## config.mk

```make
export PLATFORM = ihp-sg13g2
export DESIGN_NAME = mul_sequencer
export DESIGN_NICKNAME = d
export VERILOG_FILES = /design/src/rtl/alu_pkg.sv /design/src/rtl/mul_datapath.sv /design/src/rtl/mul_sequencer.sv
export SDC_FILE = /design/constraint.sdc
export NUM_CORES = 1
export LEC_CHECK = 0
export ABC_AREA = 1
export BUFFER_PORTS_ARGS = -buffer_cell sg13g2_buf_2
export CAP_MARGIN = 20
export CORE_MARGIN = 17
export CORE_UTILIZATION = 63
export DETAILED_ROUTE_END_ITERATION = 8
export PLACE_DENSITY = 0.87
export SYNTH_ARGS = -nofsm -noshare
export SYNTH_HDL_FRONTEND = slang
export SYNTH_HIERARCHICAL = 1
export SYNTH_SLANG_ARGS = --single-unit
```

## constraint.sdc

```tcl
create_clock -name clk -period 3.3 [get_ports clk]
set_input_delay 0 -clock clk [delete_from_list [all_inputs] [get_ports clk]]
set_output_delay 0 -clock clk [all_outputs]
set_load 0.05 [all_outputs]
```

## src/rtl/alu_pkg.sv

```systemverilog
// rtl/alu_pkg.sv - shared state encoding, default width and opcodes for the multiply sequencer
package alu_pkg;

  localparam int DEF_WIDTH = 16;

  localparam logic [5:0] OP_MUL = 6'b100001;
  localparam logic [5:0] OP_MLS = 6'b100010;

  typedef enum logic [1:0] {
    ST_IDLE = 2'd0,
    ST_RUN  = 2'd1,
    ST_FIX  = 2'd2,
    ST_DONE = 2'd3
  } state_t;

endpackage

```

## src/rtl/mul_datapath.sv

```systemverilog
// rtl/mul_datapath.sv - shift-add multiplier datapath: operand magnitudes, accumulator,
// step counter, sign fix-up and result/flag registers
module mul_datapath
  import alu_pkg::*;
#(
  parameter int WIDTH = DEF_WIDTH
) (
  input  logic             clk,
  input  logic             rst_n,
  input  logic             load,
  input  logic             step,
  input  logic             fix,
  input  logic [5:0]       op,
  input  logic [WIDTH-1:0] opa,
  input  logic [WIDTH-1:0] opb,
  output logic             last,
  output logic [WIDTH-1:0] result_lo,
  output logic [WIDTH-1:0] result_hi,
  output logic             flag_z,
  output logic             flag_n
);

  localparam int CW = $clog2(WIDTH) + 1;

  logic [WIDTH-1:0]   mcand;
  logic [WIDTH-1:0]   mplier;
  logic [WIDTH-1:0]   acc;
  logic               sign;
  logic [CW-1:0]      count;

  logic               is_signed;
  logic [WIDTH-1:0]   mag_a;
  logic [WIDTH-1:0]   mag_b;
  logic [WIDTH:0]     sum;
  logic [2*WIDTH-1:0] prod;
  logic [2*WIDTH-1:0] fixed;

  // The most-negative operand negates to itself, which is its correct unsigned magnitude.
  always_comb begin
    is_signed = (op == OP_MLS);
    mag_a     = (is_signed && opa[WIDTH-1]) ? ('0 - opa) : opa;
    mag_b     = (is_signed && opb[WIDTH-1]) ? ('0 - opb) : opb;
    sum       = {1'b0, acc} + {1'b0, (mplier[0] ? mcand : '0)};
    prod      = {acc, mplier};
    fixed     = sign ? ('0 - prod) : prod;
    last      = (count == CW'(WIDTH - 1));
  end

  // The add carry becomes the new accumulator MSB, so a full-scale product stays exact.
  always_ff @(posedge clk or negedge rst_n) begin
    if (!rst_n) begin
      mcand     <= '0;
      mplier    <= '0;
      acc       <= '0;
      sign      <= 1'b0;
      count     <= '0;
      result_lo <= '0;
      result_hi <= '0;
      flag_z    <= 1'b0;
      flag_n    <= 1'b0;
    end else begin
      if (load) begin
        mcand  <= mag_a;
        mplier <= mag_b;
        acc    <= '0;
        sign   <= is_signed & (opa[WIDTH-1] ^ opb[WIDTH-1]);
        count  <= '0;
      end else if (step) begin
        acc    <= sum[WIDTH:1];
        mplier <= {sum[0], mplier[WIDTH-1:1]};
        count  <= count + CW'(1);
      end
      if (fix) begin
        result_hi <= fixed[2*WIDTH-1:WIDTH];
        result_lo <= fixed[WIDTH-1:0];
        flag_z    <= (prod == '0);
        flag_n    <= fixed[2*WIDTH-1];
      end
    end
  end

endmodule

```

## src/rtl/mul_sequencer.sv

```systemverilog
// rtl/mul_sequencer.sv - start/abort handshake and IDLE/RUN/FIX/DONE control around mul_datapath
module mul_sequencer
  import alu_pkg::*;
#(
  parameter int WIDTH = DEF_WIDTH
) (
  input  logic             clk,
  input  logic             rst_n,
  input  logic             start,
  input  logic             signed_mode,
  input  logic             abort,
  input  logic [WIDTH-1:0] opa,
  input  logic [WIDTH-1:0] opb,
  output logic             busy,
  output logic             done,
  output logic [WIDTH-1:0] result_lo,
  output logic [WIDTH-1:0] result_hi,
  output logic             flag_z,
  output logic             flag_n
);

  state_t     state;
  state_t     next_state;
  logic       accept;
  logic       step;
  logic       fix;
  logic       last;
  logic [5:0] op;

  always_ff @(posedge clk or negedge rst_n) begin
    if (!rst_n) begin
      state <= ST_IDLE;
    end else begin
      state <= next_state;
    end
  end

  // abort beats start, and also cancels RUN/FIX before the result registers load.
  always_comb begin
    next_state = state;
    accept     = 1'b0;
    step       = 1'b0;
    fix        = 1'b0;
    busy       = 1'b0;
    done       = 1'b0;
    op         = signed_mode ? OP_MLS : OP_MUL;
    case (state)
      ST_IDLE: begin
        if (start && !abort) begin
          accept     = 1'b1;
          next_state = ST_RUN;
        end
      end
      ST_RUN: begin
        busy = 1'b1;
        if (abort) begin
          next_state = ST_IDLE;
        end else begin
          step = 1'b1;
          if (last) begin
            next_state = ST_FIX;
          end
        end
      end
      ST_FIX: begin
        busy = 1'b1;
        if (abort) begin
          next_state = ST_IDLE;
        end else begin
          fix        = 1'b1;
          next_state = ST_DONE;
        end
      end
      ST_DONE: begin
        done = 1'b1;
        if (start && !abort) begin
          accept     = 1'b1;
          next_state = ST_RUN;
        end else begin
          next_state = ST_IDLE;
        end
      end
      default: next_state = ST_IDLE;
    endcase
  end

  mul_datapath #(
    .WIDTH(WIDTH)
  ) u_datapath (
    .clk      (clk),
    .rst_n    (rst_n),
    .load     (accept),
    .step     (step),
    .fix      (fix),
    .op       (op),
    .opa      (opa),
    .opb      (opb),
    .last     (last),
    .result_lo(result_lo),
    .result_hi(result_hi),
    .flag_z   (flag_z),
    .flag_n   (flag_n)
  );

endmodule

```

## ihp-sg13g2_excerpts/config.mk

```make
# Excerpt of ihp-sg13g2/config.mk
# A value set with ?= is a default, which the design's own settings replace.
export DONT_USE_CELLS += \
sg13g2_lgcp_1 \
sg13g2_sighold \
sg13g2_slgcp_1 \
sg13g2_dfrbp_2
export IO_PLACER_V ?= Metal2
export IO_PLACER_H ?= Metal3
export MIN_ROUTING_LAYER    ?= Metal2
export MAX_ROUTING_LAYER    ?= Metal5
```

## ihp-sg13g2_excerpts/tech.lef

```lef
# Excerpt of ihp-sg13g2/lef/sg13g2_tech.lef
LAYER Metal2
  TYPE ROUTING ;
  DIRECTION VERTICAL ;
  PITCH 0.48 ;
  WIDTH 0.20 ;
END Metal2
LAYER Metal3
  TYPE ROUTING ;
  DIRECTION HORIZONTAL ;
  PITCH 0.42 ;
  WIDTH 0.20 ;
END Metal3
LAYER Metal4
  TYPE ROUTING ;
  DIRECTION VERTICAL ;
  PITCH 0.48 ;
  WIDTH 0.20 ;
END Metal4
LAYER Metal5
  TYPE ROUTING ;
  DIRECTION HORIZONTAL ;
  PITCH 0.42 ;
  WIDTH 0.20 ;
END Metal5
# Excerpt of ihp-sg13g2/lef/sg13g2_stdcell.lef
SITE CoreSite
  CLASS CORE ;
  SIZE 0.48 BY 3.78 ;
END CoreSite
```

## ihp-sg13g2_excerpts/setRC.tcl

```tcl
# Excerpt of ihp-sg13g2/setRC.tcl
# Resistance in kohm and capacitance in pF, per um of wire. Final timing uses extracted values instead.
set_layer_rc -layer Metal2 -resistance 2.53519E-03 -capacitance 1.69121E-04
set_layer_rc -layer Metal3 -resistance 1.54329E-03 -capacitance 1.82832E-04
set_layer_rc -layer Metal4 -resistance 6.31424E-04 -capacitance 1.66454E-04
set_layer_rc -layer Metal5 -resistance 6.84051E-04 -capacitance 8.57431E-05
set_wire_rc -signal -resistance 2.07259E-03 -capacitance 1.73072E-04
set_wire_rc -clock -resistance 2.48603E-03 -capacitance 1.44812E-04
```

## ihp-sg13g2_excerpts/cells.lib

```liberty
/* Excerpt of the cell library that the flow read, with its values unchanged. It holds, for a
   selection of cell families, the type with the most total area after synthesis. It also covers
   part of the worst setup path after layout. Some of that path's arcs have their delay table, in
   full. Further tables are examples, with their first few index points only. Everything else is
   left out. */
/* ihp-sg13g2/lib/sg13g2_stdcell_typ_1p20V_25C.lib */
library (sg13g2_stdcell_typ_1p20V_25C) {
  delay_model : table_lookup;
  capacitive_load_unit (1,pf);
  leakage_power_unit : "1pW";
  time_unit : "1ns";
  voltage_unit : "1V";
  nom_temperature : 25;
  nom_voltage : 1.2;
  operating_conditions (sg13g2_stdcell_typ_1p20V_25C) {
    process : 1;
    temperature : 25;
    voltage : 1.2;
  }
  lu_table_template (TIMING_DELAY_7x7ds1) {
    variable_1 : input_net_transition;
    variable_2 : total_output_net_capacitance;
  }
  power_lut_template (passive_POWER_7x1ds1) {
    variable_1 : input_transition_time;
  }
  cell (sg13g2_dfrbpq_1) {
    area : 48.9888;
    cell_leakage_power : 510.516;
    pin (Q) {
      direction : "output";
      function : "IQ";
    }
    pin (CLK) {
      direction : "input";
      capacitance : 0.00276968;
      internal_power () {
        rise_power (passive_POWER_7x1ds1) {
          index_1 ("0.0186, 0.0966, 0.174");
          values ( \
            "0.0110468, 0.0106605, 0.0106869" \
          );
        }
      }
    }
    pin (D) {
      direction : "input";
      capacitance : 0.00141962;
    }
    pin (RESET_B) {
      direction : "input";
      capacitance : 0.00508666;
    }
    ff (IQ,IQN) {
      clear : "RESET_B'";
      clocked_on : "CLK";
      next_state : "D";
    }
  }
  cell (sg13g2_inv_1) {
    area : 5.4432;
    pin (Y) {
      direction : "output";
      function : "!(A)";
      timing () {
        related_pin : "A";
        timing_sense : negative_unate;
        timing_type : combinational;
        cell_rise (TIMING_DELAY_7x7ds1) {
          index_1 ("0.0186, 0.0966, 0.174, 0.3294, 0.6408, 1.263, 2.5074");
          index_2 ("0.001, 0.0234, 0.039, 0.0648, 0.108, 0.18, 0.3");
          values ( \
            "0.0205647, 0.0848969, 0.128137, 0.199515, 0.318905, 0.518173, 0.849492", \
            "0.0398334, 0.127379, 0.172342, 0.243951, 0.363448, 0.563548, 0.894211", \
            "0.0494593, 0.16103, 0.211237, 0.285953, 0.405855, 0.604919, 0.93662", \
            "0.06145, 0.213087, 0.276414, 0.363301, 0.491278, 0.693125, 1.02497", \
            "0.0755205, 0.288689, 0.374069, 0.487653, 0.64212, 0.86334, 1.20383", \
            "0.0904964, 0.386189, 0.508826, 0.663145, 0.869187, 1.1435, 1.52963", \
            "0.103076, 0.507299, 0.680755, 0.904929, 1.19043, 1.56201, 2.05537" \
          );
        }
      }
    }
    pin (A) {
      direction : "input";
      capacitance : 0.00286745;
    }
  }
  cell (sg13g2_nand2_1) {
    area : 7.2576;
    cell_leakage_power : 81.2456;
    pin (Y) {
      direction : "output";
      function : "!(A*B)";
    }
    pin (A) {
      direction : "input";
      capacitance : 0.00288593;
    }
    pin (B) {
      direction : "input";
      capacitance : 0.00297812;
    }
  }
  cell (sg13g2_nand4_1) {
    area : 10.8864;
    pin (Y) {
      direction : "output";
      function : "!(A*B*C*D)";
      timing () {
        related_pin : "A";
        timing_sense : negative_unate;
        timing_type : combinational;
        cell_fall (TIMING_DELAY_7x7ds1) {
          index_1 ("0.0186, 0.0966, 0.174, 0.3294, 0.6408, 1.263, 2.5074");
          index_2 ("0.001, 0.0234, 0.039, 0.0648, 0.108, 0.18, 0.3");
          values ( \
            "0.0571422, 0.23621, 0.358715, 0.560983, 0.899797, 1.46363, 2.40448", \
            "0.0832838, 0.269501, 0.392465, 0.595222, 0.934148, 1.49842, 2.43911", \
            "0.101703, 0.302745, 0.426483, 0.629321, 0.968394, 1.53301, 2.47339", \
            "0.128065, 0.362824, 0.492718, 0.69756, 1.03638, 1.60097, 2.54196", \
            "0.166688, 0.458366, 0.607765, 0.829731, 1.17673, 1.74079, 2.68016", \
            "0.222943, 0.598115, 0.783269, 1.04512, 1.43144, 2.02012, 2.9652", \
            "0.306275, 0.798252, 1.03454, 1.36326, 1.83016, 2.50546, 3.51282" \
          );
        }
      }
    }
    pin (A) {
      direction : "input";
      capacitance : 0.00287103;
    }
    pin (B) {
      direction : "input";
      capacitance : 0.00301034;
    }
    pin (C) {
      direction : "input";
      capacitance : 0.00302907;
    }
    pin (D) {
      direction : "input";
      capacitance : 0.00299934;
    }
  }
  cell (sg13g2_nor2_1) {
    area : 7.2576;
    cell_leakage_power : 82.9235;
    pin (Y) {
      direction : "output";
      function : "!(A+B)";
    }
    pin (A) {
      direction : "input";
      capacitance : 0.00304068;
    }
    pin (B) {
      direction : "input";
      capacitance : 0.00291906;
    }
  }
  cell (sg13g2_o21ai_1) {
    area : 9.072;
    cell_leakage_power : 126.64;
    pin (Y) {
      direction : "output";
      function : "!((A1+A2)*B1)";
    }
    pin (A1) {
      direction : "input";
      capacitance : 0.00337155;
    }
    pin (A2) {
      direction : "input";
      capacitance : 0.0033406;
    }
    pin (B1) {
      direction : "input";
      capacitance : 0.00320963;
    }
  }
  cell (sg13g2_xnor2_1) {
    area : 14.5152;
    cell_leakage_power : 194.767;
    pin (Y) {
      direction : "output";
      function : "!(A^B)";
    }
    pin (A) {
      direction : "input";
      capacitance : 0.00562179;
    }
    pin (B) {
      direction : "input";
      capacitance : 0.00508831;
    }
  }
}
```

Use of the excerpt's cells after synthesis
{"lib_cell": "dfrbpq_1", "n": 89, "area_um2": 4360.0}
{"lib_cell": "o21ai_1", "n": 91, "area_um2": 825.6}
{"lib_cell": "nor2_1", "n": 94, "area_um2": 682.2}
{"lib_cell": "nand2_1", "n": 90, "area_um2": 653.2}
{"lib_cell": "xnor2_1", "n": 44, "area_um2": 638.7}
{"lib_cell": "inv_1", "n": 85, "area_um2": 462.7}
{"lib_cell": "nand4_1", "n": 5, "area_um2": 54.4}
{"lib_cell": "other types (27)", "n": 220, "area_um2": 2159.1}
{"lib_cell": "all cells", "n": 718, "area_um2": 9835.8}

Cell delays on the worst setup path of the routed design
With extracted wires. A load is pins plus wire; the timer also models wire resistance, so a delay can differ from the table's value at that load.
{"block": "layout_path_start", "path_type": "register -> register", "launch_clock_arrival_ns": 0.3396}
{"lib_cell": "dfrbpq_1", "arc": "CLK -> Q", "edges": "rise -> fall", "input_wire_delay_ns": 0.0000, "input_transition_ns": 0.0389, "fanout": 2, "output_load_pF": 0.0098, "cell_delay_ns": 0.1856}
{"lib_cell": "inv_1", "arc": "A -> Y", "edges": "fall -> rise", "input_wire_delay_ns": 0.0001, "input_transition_ns": 0.0388, "fanout": 4, "output_load_pF": 0.0224, "cell_delay_ns": 0.0925}
{"lib_cell": "nand4_1", "arc": "C -> Y", "edges": "rise -> fall", "input_wire_delay_ns": 0.0002, "input_transition_ns": 0.0993, "fanout": 3, "output_load_pF": 0.0157, "cell_delay_ns": 0.2249}
{"lib_cell": "nor3_2", "arc": "C -> Y", "edges": "fall -> rise", "input_wire_delay_ns": 0.0002, "input_transition_ns": 0.2026, "fanout": 3, "output_load_pF": 0.0128, "cell_delay_ns": 0.1483}
{"lib_cell": "nand4_1", "arc": "A -> Y", "edges": "rise -> fall", "input_wire_delay_ns": 0.0002, "input_transition_ns": 0.1345, "fanout": 6, "output_load_pF": 0.0277, "cell_delay_ns": 0.3195}
{"lib_cell": "nor3_2", "arc": "C -> Y", "edges": "fall -> rise", "input_wire_delay_ns": 0.0004, "input_transition_ns": 0.3275, "fanout": 3, "output_load_pF": 0.0127, "cell_delay_ns": 0.1717}
{"lib_cell": "nand4_1", "arc": "A -> Y", "edges": "rise -> fall", "input_wire_delay_ns": 0.0001, "input_transition_ns": 0.1506, "fanout": 4, "output_load_pF": 0.0224, "cell_delay_ns": 0.2833}
{"lib_cell": "nor3_2", "arc": "C -> Y", "edges": "fall -> rise", "input_wire_delay_ns": 0.0004, "input_transition_ns": 0.2795, "fanout": 4, "output_load_pF": 0.0180, "cell_delay_ns": 0.1924}
{"lib_cell": "nand4_1", "arc": "A -> Y", "edges": "rise -> fall", "input_wire_delay_ns": 0.0001, "input_transition_ns": 0.1741, "fanout": 2, "output_load_pF": 0.0137, "cell_delay_ns": 0.2152}
{"lib_cell": "nor3_2", "arc": "C -> Y", "edges": "fall -> rise", "input_wire_delay_ns": 0.0002, "input_transition_ns": 0.1939, "fanout": 2, "output_load_pF": 0.0093, "cell_delay_ns": 0.1288}
{"lib_cell": "nand3_1", "arc": "A -> Y", "edges": "rise -> fall", "input_wire_delay_ns": 0.0000, "input_transition_ns": 0.1152, "fanout": 3, "output_load_pF": 0.0152, "cell_delay_ns": 0.1699}
{"lib_cell": "nand2_1", "arc": "A -> Y", "edges": "fall -> rise", "input_wire_delay_ns": 0.0003, "input_transition_ns": 0.1543, "fanout": 1, "output_load_pF": 0.0092, "cell_delay_ns": 0.0893}
{"lib_cell": "nand2b_2", "arc": "B -> Y", "edges": "rise -> fall", "input_wire_delay_ns": 0.0001, "input_transition_ns": 0.0698, "fanout": 1, "output_load_pF": 0.0034, "cell_delay_ns": 0.0474}
{"lib_cell": "nand3_1", "arc": "A -> Y", "edges": "fall -> rise", "input_wire_delay_ns": 0.0000, "input_transition_ns": 0.0328, "fanout": 1, "output_load_pF": 0.0043, "cell_delay_ns": 0.0399}
{"block": "layout_capture", "arrival_ns": 2.6508, "required_ns": 3.5150, "setup_slack_ns": 0.8642}

==> results.md <==
* Outcome: complete, but fails checks
* Failing checks: max-fanout violations
* CP Class: flop to flop
* Number of top-level pins at 73
* Vias at 5444
* Pins over their fanout limit at 1
* CTS tree: done
* Area growth, synth to finish at 19.0%
* Total GRT Usage at 10.8%
* Site row count at 32
* Yosys warns at 4
* Mean Syn Cell Area at 13.7 um2
* HPWL Detailed at 14200 um
* Family with the most delay on the worst path: simple AND/OR/NAND/NOR gates
* CTS HTree Levels at 4
* Clock latency on the worst-skew pair at 0.34 ns
* Starting Density at 65.4%
* Avg WL per Cell at 23.0 um
* Antenna Cells at 0
* Min cycle time layout at 2.44 ns
* DR vias/cell at 6.21
* # Taps at 0
* Final Hold Fails at 0
* Metal4 wire length at 1700 um
* Max cap viols at 0
* Distinct cells, synth at 34
* Largest family of logic cells by synthesized area: simple AND/OR/NAND/NOR gates
* Core area at 15000 um2
* WL final at 20200 um
* DP Worst Slack at 0.928 ns
* #FFs+latches synth at 89
* Seq/Total Area, Yosys at 44.3%
* Final TNS setup at 0 ns
* Slowest stage cell, crit path: nand4_1
* Largest net degree at the start of global routing at 17
* Post-synthesis xor/xnor area fraction at 8.56%
* Slew margin rel. at 86.9%
* R2R Setup Slk at 0.86 ns
* Final ANT Viol Nets at 0
* WL Metal2 at 9970 um
* Synth Instances at 718
* Crit path DAT at 2.65 ns
* Worst setup EP type: flop
* DRC at 0
* Setup WS post-layout at 0.864 ns
* Max Clock Freq at 411 MHz
* Reg clk slew, reported paths at 0.04 ns
* Congestion Overflow GR at 0
* Worst Max-Slew Pin Slew at 0.328 ns
* Core Util, Final at 77.9%
* Critical Path RT at 3.51 ns
* Hold Path Class: input port to flop
* Worst vdd ir at 0.00987 V
* Max Slew Vio Count at 0
* Layout cell share with drive strength beyond 1 at 11.9%
* Vias in the first global route at 5247
* CP Cell Sequence: inv_1 > nand4_1 > nor3_2 > nand4_1 > nor3_2 > nand4_1 > nor3_2 > nand4_1 > nor3_2 > nand3_1 > nand2_1 > nand2b_2 > nand3_1
* Total design power at 4.63 mW
* Worst path max stage delay at 0.32 ns
* Multiplexer share of the synthesized area at 0.184%
* Simple-Gate Fraction of Synth Area at 24.1%
* Clock Skew at 0.00709 ns
* CP max FO at 6
* CTS Sinks at 89
* Num CTS Buffers at 17
* Compound-Gate Fraction of Synth Area at 15.1%
* Die Width at 159 um
* Pre-antenna DRT Iters at 4
* Die Ht at 159 um
* CP startpoint kind: flop
* RSZ-0062 raised after global routing: no
* Root buffer cell: buf_4
* Die area at 25300 um2
* Routed length on Metal3 at 8420 um
* Tcrit/Tclk final at 73.8%
* Initial antenna violation count at 0
* Worst hold margin at 0.0566 ns
* Buf+Inv Stages, Crit Path at 1
* DR iter-0 viols at 348
* Leak at 290 nW
* GPL Wtd Cong at 0.502
* Finish-stage setup viols at 0
* Pwr/cell area at 395 nW/um2
* First-pass GRT wire length at 32300 um
* Post-synthesis cell area at 9840 um2
* Number of port buffers at 72
* # nets final at 908
* CTS Buffer Depth at 2
worst register-to-register path: cells and delay by family (launching register included):
family,cells,stage delay [ns]
simple gates,12,2.04
flops,1,0.19
buf+inv,1,0.09
through the flow:
step | instances | cell area [um2]
global placement | 811 | 10600
finish | 876 | 11700
CTS | 876 | 11700
detailed placement | 811 | 10600
global route | 876 | 11700
floorplan | 720 | 9850
layout make-up:
class,count,area [um2]
Multi-Input combinational cell,509,4720
Inverter,87,481
Sequential cell,89,4360
Clock buffer,17,392
Timing Repair Buffer,163,1690
Fill cell,634,3330
Clock inverter,7,38.1
Tie cell,4,29.0
cells in the final DEF (no fill, tap or decap), drive strengths merged, types with 2 or more instances in the layout:
cell,synthesis,layout
buf,31,139
nor2,99,99
inv,87,94
nand2,92,92
o21ai,91,91
dfrbpq,89,89
a21oi,66,66
xnor2,44,44
dlygate4sd3,0,41
nand3,38,38
nor3,19,19
xor2,14,14
nor2b,13,13
nand2b,9,9
nand3b,6,6
nand4,5,5
or2,3,3
tielo,1,3
a21o,3,3
or3,2,2
synthesized netlist by cell type, drive strengths merged:
library cell	count	area (um2)
nor2	99	737
nand2	92	675
o21ai	91	826
dfrbpq	89	4360
inv	87	481
a21oi	66	599
xnor2	44	639
nand3	38	345
buf	31	258
nor3	19	209
xor2	14	203
nor2b	13	118
nand2b	9	87.1
nand3b	6	76.2
nand4	5	54.4
a21o	3	38.1
or2	3	27.2
or3	2	25.4
a221oi	1	14.5
a22oi	1	10.8
and2	1	9.07
and3	1	12.7
mux2	1	18.1
tiehi	1	7.26
tielo	1	7.26
kinds of logic after synthesis:
logic type | Yosys count
muxes | 1
and+or+nand+nor | 288
AOI/OAI and AO/OA | 162
other | 2
xor gates and xnor gates | 58
DFF | 89
buffers and inverters | 118
registers in the layout, indices dropped and copies added, names as in the netlist:
register and cells:
state 2, u_datapath/acc 16, u_datapath/count 5, u_datapath/flag_z 1, u_datapath/mcand 16, u_datapath/mplier 16
u_datapath/result_hi 16, u_datapath/result_lo 16, u_datapath/sign 1
routing by layer:
layer   track usage [%]  part of all wire (%)  up-vias
Metal2             28.0                    49     2488
Metal4             1.09                   8.4        6
Metal3             15.9                    42      257
Metal1                -                     -     2693
Metal5                0                  0.31        -
power breakdown:
group	internal (mW)	total, mW	switching [mW]
Clock	0.372	0.650	0.278
Sequential	2.09	2.28	0.191
Combinational	0.562	1.70	1.14
worst paths after layout:
kind | startpoint | to | cells past startpoint
max in group asynchronous | rst_n | u_datapath/result_lo[7] | 6
worst max-delay path | u_datapath/mplier[3] | u_datapath/result_hi[15] | 13
worst max register to register | u_datapath/mplier[3] | u_datapath/result_hi[15] | 13
min in group asynchronous | rst_n | u_datapath/mplier[0] | 2
worst min-delay path | opb[14] | u_datapath/mplier[14] | 4
worst min register to register | u_datapath/flag_z | u_datapath/flag_z | 2
timing repair:
| item | CTS | global route |
|---|---|---|
| gates resized for setup | 0 | 0 |
| setup buffers | 0 | 0 |
| hold buffers | 41 | 0 |
| endpoints found under the hold margin | 40 | 0 |
No activity file was read; power rests on OpenSTA's default activity.
